## config.mk

```make
export PLATFORM = asap7
export DESIGN_NAME = bus_burst_driver
export DESIGN_NICKNAME = d
export VERILOG_FILES = /design/src/rtl/bus_burst_driver.sv
export SDC_FILE = /design/constraint.sdc
export NUM_CORES = 1
export LEC_CHECK = 0
export BUFFER_PORTS_ARGS = -buffer_cell BUFx2_ASAP7_75t_R
export CORE_ASPECT_RATIO = 0.7
export CORE_UTILIZATION = 50
export CORNER = BC
export CTS_CLUSTER_DIAMETER = 20
export DETAILED_ROUTE_END_ITERATION = 12
export PLACE_DENSITY = 0.69
export SYNTH_ARGS = -nofsm -noshare
export SYNTH_HDL_FRONTEND = slang
export SYNTH_SLANG_ARGS = --single-unit
```

## constraint.sdc

```tcl
# times in ps, capacitances in fF
create_clock -name Clk -period 290 [get_ports Clk]
set_input_delay 43.5 -clock Clk [delete_from_list [all_inputs] [get_ports Clk]]
set_output_delay 43.5 -clock Clk [all_outputs]
set_load 0.5 [all_outputs]
```

## src/rtl/bus_burst_driver.sv

```systemverilog
// Transmit side of the shared data bus: small circular FIFO from a local producer,
// drained onto BusOut in arbitrated bursts of at most MAX_BURST words per grant.
module bus_burst_driver #(
    parameter int unsigned WIDTH     = 8,
    parameter int unsigned DEPTH     = 4,
    parameter int unsigned MAX_BURST = 4
) (
    input  logic                     Clk,
    input  logic                     RST,
    input  logic                     wr_en,
    input  logic [WIDTH-1:0]         wr_data,
    output logic                     full,
    output logic [$clog2(DEPTH):0]   count,
    output logic                     bus_req,
    input  logic                     bus_gnt,
    output logic [WIDTH-1:0]         BusOut,
    output logic                     bus_we
);

    localparam int unsigned AW = $clog2(DEPTH);
    localparam int unsigned CW = AW + 1;
    localparam int unsigned BW = $clog2(MAX_BURST + 1);

    typedef enum logic [1:0] {
        S_IDLE  = 2'd0,
        S_REQ   = 2'd1,
        S_DRIVE = 2'd2
    } state_t;

    logic [WIDTH-1:0] r_mem [DEPTH];
    logic [AW-1:0]    r_wptr;
    logic [AW-1:0]    r_rptr;
    logic [CW-1:0]    r_count;
    logic [BW-1:0]    r_burst;
    logic             r_full;
    logic             r_bus_req;
    logic             r_bus_we;
    logic [WIDTH-1:0] r_bus_out;
    state_t           r_state;

    logic             w_push;
    logic             w_pop;
    logic [CW-1:0]    w_count_nxt;
    logic [BW-1:0]    w_burst_inc;
    logic [BW-1:0]    w_burst_nxt;
    state_t           w_state_nxt;

    // A push while full is dropped even if a pop frees a slot on the same edge.
    assign w_push      = wr_en && (r_count != CW'(DEPTH));
    assign w_pop       = (r_state != S_IDLE) && bus_gnt && (r_count != '0)
                         && (r_burst < BW'(MAX_BURST));
    assign w_count_nxt = r_count + CW'(w_push) - CW'(w_pop);
    assign w_burst_inc = r_burst + BW'(1);

    // Next-state and burst counter decode.
    always_comb begin
        w_state_nxt = r_state;
        w_burst_nxt = r_burst;
        case (r_state)
            S_IDLE: begin
                if (r_count != '0) begin
                    w_state_nxt = S_REQ;
                    w_burst_nxt = '0;
                end
            end
            S_REQ: begin
                if (bus_gnt) begin
                    if (w_pop) begin
                        w_burst_nxt = w_burst_inc;
                        w_state_nxt = ((w_count_nxt != '0) && (w_burst_inc < BW'(MAX_BURST)))
                                      ? S_DRIVE : S_IDLE;
                    end else begin
                        w_state_nxt = S_IDLE;
                    end
                end
            end
            S_DRIVE: begin
                if (!bus_gnt) begin
                    w_state_nxt = S_REQ;
                    w_burst_nxt = '0;
                end else if (w_pop) begin
                    w_burst_nxt = w_burst_inc;
                    w_state_nxt = ((w_count_nxt == '0) || (w_burst_inc >= BW'(MAX_BURST)))
                                  ? S_IDLE : S_DRIVE;
                end else begin
                    w_state_nxt = S_IDLE;
                end
            end
            default: begin
                w_state_nxt = S_IDLE;
                w_burst_nxt = '0;
            end
        endcase
    end

    // Storage needs no reset: emptiness is carried entirely by the pointers and count.
    always_ff @(posedge Clk) begin
        if (w_push) begin
            r_mem[r_wptr] <= wr_data;
        end
    end

    always_ff @(posedge Clk or negedge RST) begin
        if (!RST) begin
            r_state   <= S_IDLE;
            r_wptr    <= '0;
            r_rptr    <= '0;
            r_count   <= '0;
            r_burst   <= '0;
            r_full    <= 1'b0;
            r_bus_req <= 1'b0;
            r_bus_we  <= 1'b0;
            r_bus_out <= '0;
        end else begin
            r_state   <= w_state_nxt;
            r_burst   <= w_burst_nxt;
            r_count   <= w_count_nxt;
            r_full    <= (w_count_nxt == CW'(DEPTH));
            r_bus_req <= (w_state_nxt != S_IDLE);
            r_bus_we  <= w_pop;
            r_bus_out <= w_pop ? r_mem[r_rptr] : '0;
            if (w_push) begin
                r_wptr <= r_wptr + AW'(1);
            end
            if (w_pop) begin
                r_rptr <= r_rptr + AW'(1);
            end
        end
    end

    assign full    = r_full;
    assign count   = r_count;
    assign bus_req = r_bus_req;
    assign bus_we  = r_bus_we;
    assign BusOut  = r_bus_out;

endmodule

```

==> results by group, run 1 <==
Run status
  • Status: complete, no violations

Floorplanning
  • Die Span X: 12.2 um
  • Die area: 112 um2
  • Io pins: 26
  • Initial core utilization: 0.512
  • Area of the core: 71.6 um2
  • Row Count: 26
  • DIE HEIGHT: 9.17 um

Timing
  • Relative slew margins: 0.688
  • Unrepaired setup endpoints after global routing: false
  • Endpoints failing setup: 0
  • Fin. max-slew vios: 0
  • Tmin final: 257 ps
  • Actual slew at the worst max-slew pin: 99.8 ps
  • Minimum hold slack: 4.76 ps
  • Setup ws final: 33.4 ps
  • Fin crit share: 0.885
  • Setup TNS Final: 0 ps
  • Final clock skew: 3.99 ps
  • Count of final hold-check violations: 0
  • Peak Freq: 3900 MHz

Clock tree
  • Root Buffer: BUFx2
  • Post_cts resized: 0
  • Clock Sinks: 55
  • Setup bufs post-CTS: 0
  • H-tree levels: 2
  • CTS tree: done
  • CTS Buffer Depth: 2
  • Clock Latency Late Sink: 43 ps
  • Clk pin slew, worst setup/hold paths: 34 ps
  • Num CTS Buffers: 5
  • Cts hold-fix bufs: 0

Flow run
  • Max-cap check violation count: 0

Worst setup path
  • Setup CP Type: flop to flop
  • CP Data Arrival Time: 301 ps
  • Crit path from: r_state[1]
  • Setup crit start kind: flop
  • Reg2reg start: r_state[1]
  • Crit-path max FO: 6
  • Req. time, crit path: 335 ps
  • Worst Setup End Kind: flop
  • Worst r2r path cells: 7

Placement
  • DP HPWL: 418 um
  • PortBufs: 25
  • Placed inst area: 40.2 um2
  • Pre-CTS setup slack: 35.4 ps
  • Gp weighted congestion: 0.557

Finish
  • Area Growth Syn to Fin: 11.7%
  • Fillers: 373
  • Nets: 324
  • Share of layout cells above drive strength 1: 0.311
  • ANT cells: 0
  • Finished Cell Area: 41.0 um2

Drt
  • M3 wire len: 252 um
  • Drt total wl: 582 um
  • Initial DRC count: 71
  • Routed len/inst: 1.60 um
  • M4 routed WL: 51 um
  • DRC viols: 0
  • Vias per inst: 6.36
  • Via count: 2314
  • Drt pass-1 iters: 2
  • M2 Wirelength: 258 um
  • Routed Antenna Nets: 0

Logic synthesis
  • Avg Cell Area, Syn: 0.137 um2
  • Yosys top cell by area: DFFHQNx1
  • Yosys synthesis warning count: 1
  • Count leader, synth: INVx1
  • Netlist cell types: 28
  • Register area share after synthesis: 0.492
  • Share of the synthesized area in the top cell type: 0.254
  • Seq cells post-synth: 55
  • Mapped Area: 36.7 um2
  • Post-synth ARST share: 0.418
  • Most common flop cell mapped by yosys: DFFHQNx1
  • Synth top cells by count: INVx1 (38), DFFHQNx1 (32), AO21x1 (31), NOR2x1 (25), DFFASRHQNx1 (23)
  • Mapped Cells: 267
  • Area contributors post-synth: DFFHQNx1 (25%), DFFASRHQNx1 (24%), AO21x1 (7.4%)

Global routing
  • First-pass GRT wire length: 949 um
  • Gr ovfl total: 0
  • Vias in the first global route: 2071
  • Aggregate global-route resource usage: 0.0651
  • Largest net degree at the start of global routing: 34

Power and ir drop
  • Pleak: 21.6 nW
  • Power after layout: 1.47 mW
  • Worst VDD drop: 12.1 mV
  • PwrDens: 35800 nW/um2

Min path
  • Hold WC Path Type: input port to asynchronous set/reset pin
layout by cell type (no fill, tap or decap), drive strengths merged:
master / synthesis / final
XOR2: 1 / 1
AND3: 5 / 5
DFFASRHQN: 23 / 23
NOR2: 25 / 25
AO22: 1 / 1
OR2: 7 / 7
OA22: 1 / 1
AND5: 1 / 1
DFFHQN: 32 / 32
OAI21: 3 / 3
AND2: 10 / 10
XNOR2: 6 / 6
AND4: 1 / 1
OA21: 17 / 17
OR3: 4 / 4
NAND3: 1 / 1
OR4: 3 / 3
TIEHI: 1 / 23
BUF: 14 / 36
AOI21: 1 / 1
OA211: 18 / 18
FA: 1 / 1
NAND2: 22 / 22
INV: 38 / 39
AO21: 31 / 31
cell families (layout without fill, tap and decap cells):
family	Yosys count	after routing	share of synthesized area
AOI/OAI and AO/OA	72	72	0.199
xor gates and xnor gates	7	7	0.0306
adders and majority gates	1	1	0.00556
buffers and inverters	52	75	0.0782
DFF	55	55	0.492
other	1	23	0.00119
and+or+nand+nor	79	79	0.194
worst paths after layout:
| kind | endpoint | slack (ps) |
|---|---|---|
| max | bus_req | 33 |
| min reg2reg | r_mem[2][6] | 46 |
| min in group Clk | r_mem[1][6] | 13 |
| min | bus_req | 5 |
| max in group asynchronous | r_rptr[1] | 264 |
| max reg2reg | bus_req | 33 |
state kept, by name, indices dropped and copies added (netlist names):
signal and flops:
r_state 2, r_burst 3, full 1, r_mem 32, count 3, r_rptr 2, bus_req 1, bus_we 1
r_wptr 2, BusOut 8
layout make-up:
class,instances,area [um2],share of cell area
clock buffers,7,0.773,0.0188
clock inverters,1,0.0729,0.00178
inverters,38,1.66,0.0405
multi-input cells,159,15.7,0.384
flip-flops and latches,55,18.1,0.440
well taps,52,1.52,0.0370
tie cells,23,1.01,0.0245
repair buffers,29,2.17,0.0530
worst max-delay path, cell delays in order (launching register included):
cell and delay (ps):
DFFASRHQNx1 64, AND2x4 26, OR3x1 29, INVx1 12, AND2x2 18, FAx1 60, OR3x1 31, OA22x2 19
stage by stage:
stage                util  instances
floorplan               -        289
global placement    0.560        356
detailed placement  0.560        356
CTS                 0.572        364
global route        0.572        364
finish              0.572        364
layer usage:
metal / global-route usage / share of wire
M2: 0.169 / 0.44
M4: 0.0200 / 0.088
M5: 0.0206 / 0.033
M6: 0 / 0
M7: 0 / 0
M3: 0.111 / 0.43
power breakdown:
group | switching, mW | total, mW | internal [mW]
clock network | 0.0902 | 0.155 | 0.0649
registers | 0.101 | 0.614 | 0.513
logic | 0.317 | 0.698 | 0.381
total | 0.508 | 1.47 | 0.959
No activity file was read; power rests on OpenSTA's default activity.
==> run 2, diff against run 1 <==
Settings changed: CORE_ASPECT_RATIO 0.7 to unset, CTS_CLUSTER_SIZE set to 10.
==> run 2 against run 1 <==
  * Count of clock-buffer cells in the layout is the same
  * Clock power grew 17%
  * Core utilization grew 0.92 points
  * Highest routed layer unchanged
  * Total power grew 1.5%
  * First-iteration DRC count shrank 35%
  * Global-route usage is essentially flat
==> results by group, run 2 (same netlist as run 1, synthesis figures left out) <==
Timing
  • Endpoints failing setup: 0 (unchanged)
  • Peak Freq: 3920 MHz (was 3900 MHz)
  • Fin. max-slew vios: 0 (unchanged)
  • Setup TNS Final: 0 ps (unchanged)
  • Fin crit share: 0.880 (was 0.885)
  • Actual slew at the worst max-slew pin: 103 ps (was 99.8 ps)
  • Unrepaired setup endpoints after global routing: false (unchanged)
  • Count of final hold-check violations: 0 (unchanged)
  • Relative slew margins: 0.679 (was 0.688)
  • Final clock skew: 4.26 ps (was 3.99 ps)
  • Tmin final: 255 ps (was 257 ps)

Worst setup path
  • Reg-to-reg endpoint: bus_req (unchanged)
  • Reg2reg start: r_state[1] (unchanged)
  • Worst r2r path cells: 9 (was 7)
  • CP Data Arrival Time: 301 ps (about the same)
  • Worst Setup End Kind: flop (unchanged)
  • Flop-to-flop setup slack: 35 ps (was 33 ps)
  • Req. time, crit path: 336 ps (was 335 ps)
  • Crit-path max FO: 6 (unchanged)
  • Setup CP Type: flop to flop (unchanged)
  • Setup crit start kind: flop (unchanged)

Clock tree
  • H-tree levels: 2 (unchanged)
  • Num CTS Buffers: 5 (unchanged)
  • Root Buffer: BUFx2 (unchanged)
  • Setup bufs post-CTS: 0 (unchanged)
  • Post_cts resized: 0 (unchanged)
  • Clock Latency Late Sink: 43 ps (about the same)
  • CTS Buffer Depth: 2 (unchanged)
  • Clk pin slew, worst setup/hold paths: 37 ps (was 34 ps)
  • Cts hold-fix bufs: 0 (unchanged)
  • Clock Sinks: 55 (unchanged)
  • CTS tree: done (unchanged)

Placement
  • PortBufs: 25 (unchanged)
  • Gp weighted congestion: 0.553 (was 0.557)
  • DP HPWL: 402 um (was 418 um)

Power and ir drop
  • Gate power share: 0.466 (was 0.476)
  • PwrDens: 35900 nW/um2 (was 35800 nW/um2)
  • Clock share of power: 0.123 (was 0.106)
  • Internal power: 0.983 mW (was 0.959 mW)
  • Worst VDD drop: 6.72 mV (was 12.1 mV)
  • Pleak: 21.8 nW (was 21.6 nW)
  • Net Sw Frac: 0.340 (was 0.346)
  • Sequential share of power: 0.411 (was 0.418)
  • Sw power: 0.506 mW (was 0.508 mW)

Global routing
  • First-pass GRT wire length: 933 um (was 949 um)
  • Largest net degree at the start of global routing: 34 (unchanged)
  • Aggregate global-route resource usage: 0.0649 (was 0.0651)
  • Gr ovfl total: 0 (unchanged)
  • Vias in the first global route: 2042 (was 2071)

Flow run
  • Max-cap check violation count: 0 (unchanged)

Finish
  • Share of layout cells above drive strength 1: 0.311 (unchanged)
  • Register name with the most flops: r_mem (unchanged)
  • Commonest non-fill, non-tap cell in the layout: INVx1 (unchanged)
  • Area Growth Syn to Fin: 13.1% (was 11.7%)
  • Most frequent cells in the layout: INVx1 (38), DFFHQNx1 (32), AO21x1 (31), BUFx2 (30), NOR2x1 (25) (unchanged)
  • Fillers: 394 (was 373)
  • Final Util: 0.581 (was 0.572)
  • ANT cells: 0 (unchanged)
  • Nets: 324 (unchanged)
  • Max reg flops: 32 (unchanged)

Drt
  • Initial DRC count: 46 (was 71)
  • DRC viols: 0 (unchanged)
  • M4 routed WL: 36 um (was 51 um)
  • Routed Antenna Nets: 0 (unchanged)
  • Drt pass-1 iters: 4 (was 2)
  • Via count: 2204 (was 2314)
  • Routed len/inst: 1.49 um (was 1.60 um)
  • Drt total wl: 557 um (was 582 um)
  • M2 Wirelength: 246 um (was 258 um)
  • Vias per inst: 5.89 (was 6.36)
  • M3 wire len: 259 um (was 252 um)

Floorplanning
  • DIE HEIGHT: 10.6 um (was 9.17 um)
  • Initial core utilization: 0.514 (was 0.512)
  • Row Count: 31 (was 26)
  • Io pins: 26 (unchanged)
  • Die area: 112 um2 (about the same)
  • Area of the core: 71.4 um2 (was 71.6 um2)
  • Die Span X: 10.6 um (was 12.2 um)

Run status
  • Status: complete, no violations (unchanged)

Min path
  • Hold WC Path Type: input port to asynchronous set/reset pin (unchanged)
run 2: cell types whose count changed in the layout (fill, tap and decap cells not counted):
cell and delta:
INVx5 +1, BUFx12 -1, INVx3 -1, BUFx24 +1
run 2: critical path: stages (launching register included):
cell and delay, ps:
DFFASRHQNx1 64, AND2x4 26, OR3x1 29, INVx1 13, AND2x2 18, FAx1 16, XNOR2x2 24, XNOR2x2 28
OR3x1 21, OA22x2 19
run 2: per-stage QoR:
| stage | area [um2] | instances | hold WS (ps) | power, mW | setup WS, ps |
|---|---|---|---|---|---|
| 4_1_cts | 41.5 | 374 | 3.22 | 1.50 | 34.2 |
| 6_report | 41.5 | 374 | 3.55 | 1.49 | 34.7 |
| 3_5_place_dp | 40.4 | 366 | 44.5 | 1.32 | 33.7 |
| 5_1_grt | 41.5 | 374 | 1.69 | 1.54 | 27.8 |
| 3_3_place_gp | 40.4 | 366 | 44.6 | 1.31 | 37.6 |
| 2_1_floorplan | 37.7 | 289 | 26.6 | 1.25 | 17.3 |
run 2: cell type report:
class / instances / area (um2) / area share
Inverter: 38 / 1.66 / 0.0400
Timing Repair Buffer: 29 / 2.17 / 0.0523
Tap cell: 62 / 1.81 / 0.0435
Clock buffer: 7 / 0.977 / 0.0235
Sequential cell: 55 / 18.1 / 0.435
Multi-Input combinational cell: 159 / 15.7 / 0.379
Clock inverter: 1 / 0.102 / 0.00246
Tie cell: 23 / 1.01 / 0.0242
run 2: how the worst max path moves through the flow:
stage                           from      end  slack (ps)  depth (start not counted)
after floorplan           r_state[1]  bus_req          17                         10
after global placement       bus_gnt  bus_req          38                         10
after detailed placement     bus_gnt  bus_req          34                         10
after CTS                 r_state[1]  bus_req          34                          9
after global routing      r_state[1]  bus_req          28                          9
final                     r_state[1]  bus_req          35                          9
run 2: layer usage:
metal / vias to the layer above / track usage / part of all wire
M7: - / 0 / 0
M6: 0 / 0 / 0
M5: 0 / 0.0182 / 0.027
M4: 17 / 0.0230 / 0.065
M3: 67 / 0.125 / 0.46
M2: 1197 / 0.152 / 0.44
M1: 923 / - / -
run 2: power groups by stage:
stage	sequential [mW]	clock, mW	combinational (mW)
3_3_place_gp	0.625	0	0.690
3_5_place_dp	0.625	0	0.695
6_report	0.612	0.182	0.694
5_1_grt	0.622	0.192	0.731
4_1_cts	0.613	0.185	0.698
2_1_floorplan	0.609	0	0.637
==> run 3, diff against run 2 <==
Settings changed: SETUP_SLACK_MARGIN set to 50.0.
==> run 3 against run 2 <==
  * Wire length is 2.9% higher
  * Total power grew 1.6%
  * Final cell count rose by 1.6%
  * Critical endpoint unchanged
  * Highest routed layer unchanged
==> results by group, run 3 (same netlist as run 1, synthesis figures left out) <==
Timing
  • Final clock skew: 4.40 ps (was 4.26 ps)
  • Endpoints failing setup: 0 (unchanged)
  • Peak Freq: 4300 MHz (was 3920 MHz)
  • Relative slew margins: 0.683 (was 0.679)
  • Fin. max-slew vios: 0 (unchanged)
  • Tmin final: 233 ps (was 255 ps)
  • Unrepaired setup endpoints after global routing: false (unchanged)
  • Setup ws final: 57.5 ps (was 34.7 ps)
  • Fin crit share: 0.802 (was 0.880)
  • Actual slew at the worst max-slew pin: 101 ps (was 103 ps)
  • Setup TNS Final: 0 ps (unchanged)
  • Count of final hold-check violations: 0 (unchanged)

Drt
  • M2 Wirelength: 244 um (was 246 um)
  • Drt total wl: 573 um (was 557 um)
  • Routed len/inst: 1.51 um (was 1.49 um)
  • M4 routed WL: 38 um (was 36 um)
  • Routed Antenna Nets: 0 (unchanged)
  • M3 wire len: 273 um (was 259 um)
  • DRC viols: 0 (unchanged)
  • Via count: 2298 (was 2204)
  • Vias per inst: 6.05 (was 5.89)
  • Drt pass-1 iters: 2 (was 4)
  • Initial DRC count: 34 (was 46)

Placement
  • PortBufs: 25 (unchanged)
  • Gp weighted congestion: 0.544 (was 0.553)
  • DP HPWL: 394 um (was 402 um)
  • Pre-CTS setup slack: 39.4 ps (was 33.7 ps)

Worst setup path
  • Setup CP Type: flop to flop (unchanged)
  • Setup crit start kind: flop (unchanged)
  • Crit-path max FO: 5 (was 6)
  • Reg2reg start: r_state[0] (was r_state[1])
  • CP max stage cell: DFFASRHQNx1 (unchanged)
  • Worst Setup End Kind: flop (unchanged)
  • CP Data Arrival Time: 279 ps (was 301 ps)
  • Crit-path cells: AND2x4 -> OR3x1 -> INVx1 -> AND2x4 -> FAx1 -> XNOR2x2 -> XNOR2x2 -> OR3x1 -> OA22x2 (was AND2x4 -> OR3x1 -> INVx1 -> AND2x2 -> FAx1 -> XNOR2x2 -> XNOR2x2 -> OR3x1 -> OA22x2)
  • Worst r2r path cells: 9 (unchanged)
  • Slowest Stage Delay on Critical Path: 51 ps (was 64 ps)
  • Buf/Inv on CP: 1 (unchanged)
  • Critical path's top delay family: simple AND/OR/NAND/NOR gates (unchanged)
  • Flop-to-flop setup slack: 57 ps (was 35 ps)
  • Reg-to-reg endpoint: bus_req (unchanged)
  • Req. time, crit path: 336 ps (about the same)

Clock tree
  • CTS tree: done (unchanged)
  • Clk pin slew, worst setup/hold paths: 36 ps (was 37 ps)
  • Cts hold-fix bufs: 0 (unchanged)
  • CTS Buffer Depth: 2 (unchanged)
  • Clock Sinks: 55 (unchanged)
  • H-tree levels: 2 (unchanged)
  • Num CTS Buffers: 5 (unchanged)
  • Root Buffer: BUFx2 (unchanged)
  • Clock Latency Late Sink: 44 ps (was 43 ps)

Run status
  • Status: complete, no violations (unchanged)

Finish
  • Nets: 330 (was 324)
  • Share of layout cells above drive strength 1: 0.327 (was 0.311)
  • Area occupied by multi-input gates: 15.9 um2 (was 15.7 um2)
  • Reg area: 18.1 um2 (unchanged)
  • Commonest non-fill, non-tap cell in the layout: INVx1 (unchanged)
  • Fillers: 400 (was 394)
  • Area Growth Syn to Fin: 15.0% (was 13.1%)
  • Max reg flops: 32 (unchanged)
  • Most frequent cells in the layout: INVx1 (38), DFFHQNx1 (32), AO21x1 (31), BUFx2 (30), NOR2x1 (25) (unchanged)
  • ANT cells: 0 (unchanged)
  • Register name with the most flops: r_mem (unchanged)

Floorplanning
  • Io pins: 26 (unchanged)
  • Row Count: 31 (unchanged)
  • Die area: 112 um2 (unchanged)
  • Die Span X: 10.6 um (unchanged)
  • DIE HEIGHT: 10.6 um (unchanged)
  • Initial core utilization: 0.514 (unchanged)
  • Area of the core: 71.4 um2 (unchanged)

Min path
  • Hold WC Path Type: input port to asynchronous set/reset pin (unchanged)

Global routing
  • Vias in the first global route: 2062 (was 2042)
  • Aggregate global-route resource usage: 0.0649 (about the same)
  • Gr ovfl total: 0 (unchanged)
  • First-pass GRT wire length: 935 um (was 933 um)
  • Largest net degree at the start of global routing: 34 (unchanged)

Power and ir drop
  • Gate power share: 0.478 (was 0.466)
  • Clock share of power: 0.121 (was 0.123)
  • Net Sw Frac: 0.340 (about the same)
  • Sw power: 0.515 mW (was 0.506 mW)
  • Sequential share of power: 0.401 (was 0.411)
  • Internal power: 0.998 mW (was 0.983 mW)
  • Worst VDD drop: 7.37 mV (was 6.72 mV)
  • Pleak: 22.6 nW (was 21.8 nW)
  • PwrDens: 35800 nW/um2 (was 35900 nW/um2)

Flow run
  • Max-cap check violation count: 0 (unchanged)
## run 3: changes by cell type in the layout (fill, tap and decap cells not counted)
cell / change
BUFx3: +5
AND2x2: -1
BUFx6f: +1
AND2x4: +1
NAND2x1: -1
NAND2x2: +1
## run 3: final cells by class
type                    count  area share
clock buffers               7      0.0231
clock inverters             1     0.00242
inverters                  38      0.0394
multi-input cells         159       0.376
flip-flops and latches     55       0.427
well taps                  62      0.0428
tie cells                  23      0.0238
repair buffers             35      0.0653
## run 3: power groups by stage
stage                     Clock [mW]  Combinational, mW  Sequential (mW)
after global routing           0.194              0.756            0.614
after detailed placement           0              0.696            0.625
after global placement             0              0.693            0.624
after CTS                      0.186              0.723            0.606
after floorplan                    0              0.640            0.609
final                          0.183              0.723            0.606
## run 3: repair_timing
item | 4_1_cts | 5_1_grt
gates resized for setup | 0 | 1
pin swaps | 0 | 1
setup endpoints to repair | 3 | 2
setup buffers | 4 | 2
## run 3: worst max-delay path by stage
stage / slack (ps) / start / cells past startpoint / end
4_1_cts: 55 / r_burst[2] / 9 / r_state[1]
6_report: 57 / r_state[0] / 9 / bus_req
2_1_floorplan: 29 / r_state[1] / 10 / bus_req
3_5_place_dp: 39 / bus_gnt / 10 / bus_req
5_1_grt: 51 / count[0] / 9 / r_state[1]
3_3_place_gp: 41 / bus_gnt / 10 / bus_req
## run 3: stage by stage
step	hold WS [ps]	std cells	power (mW)	util	cell area, um2
after floorplan	26.6	289	1.25	-	37.7
after global placement	44.3	366	1.32	0.567	40.5
after detailed placement	44.4	366	1.32	0.567	40.5
after CTS	3.41	378	1.51	0.588	42.0
after global routing	1.00	380	1.56	0.591	42.2
final	1.19	380	1.51	0.591	42.2
## run 3: worst register-to-register path, stage by stage, from the launching register on
cell and delay, ps:
DFFASRHQNx1 51, AND2x4 21, OR3x1 28, INVx1 14, AND2x4 16, FAx1 13, XNOR2x2 24, XNOR2x2 29
OR3x1 21, OA22x2 19
## run 3: routing by layer
layer,part of all wire,GRT usage
M3,0.48,0.129
M7,0,0
M6,0,0
M2,0.43,0.148
M4,0.066,0.0186
M5,0.030,0.0213
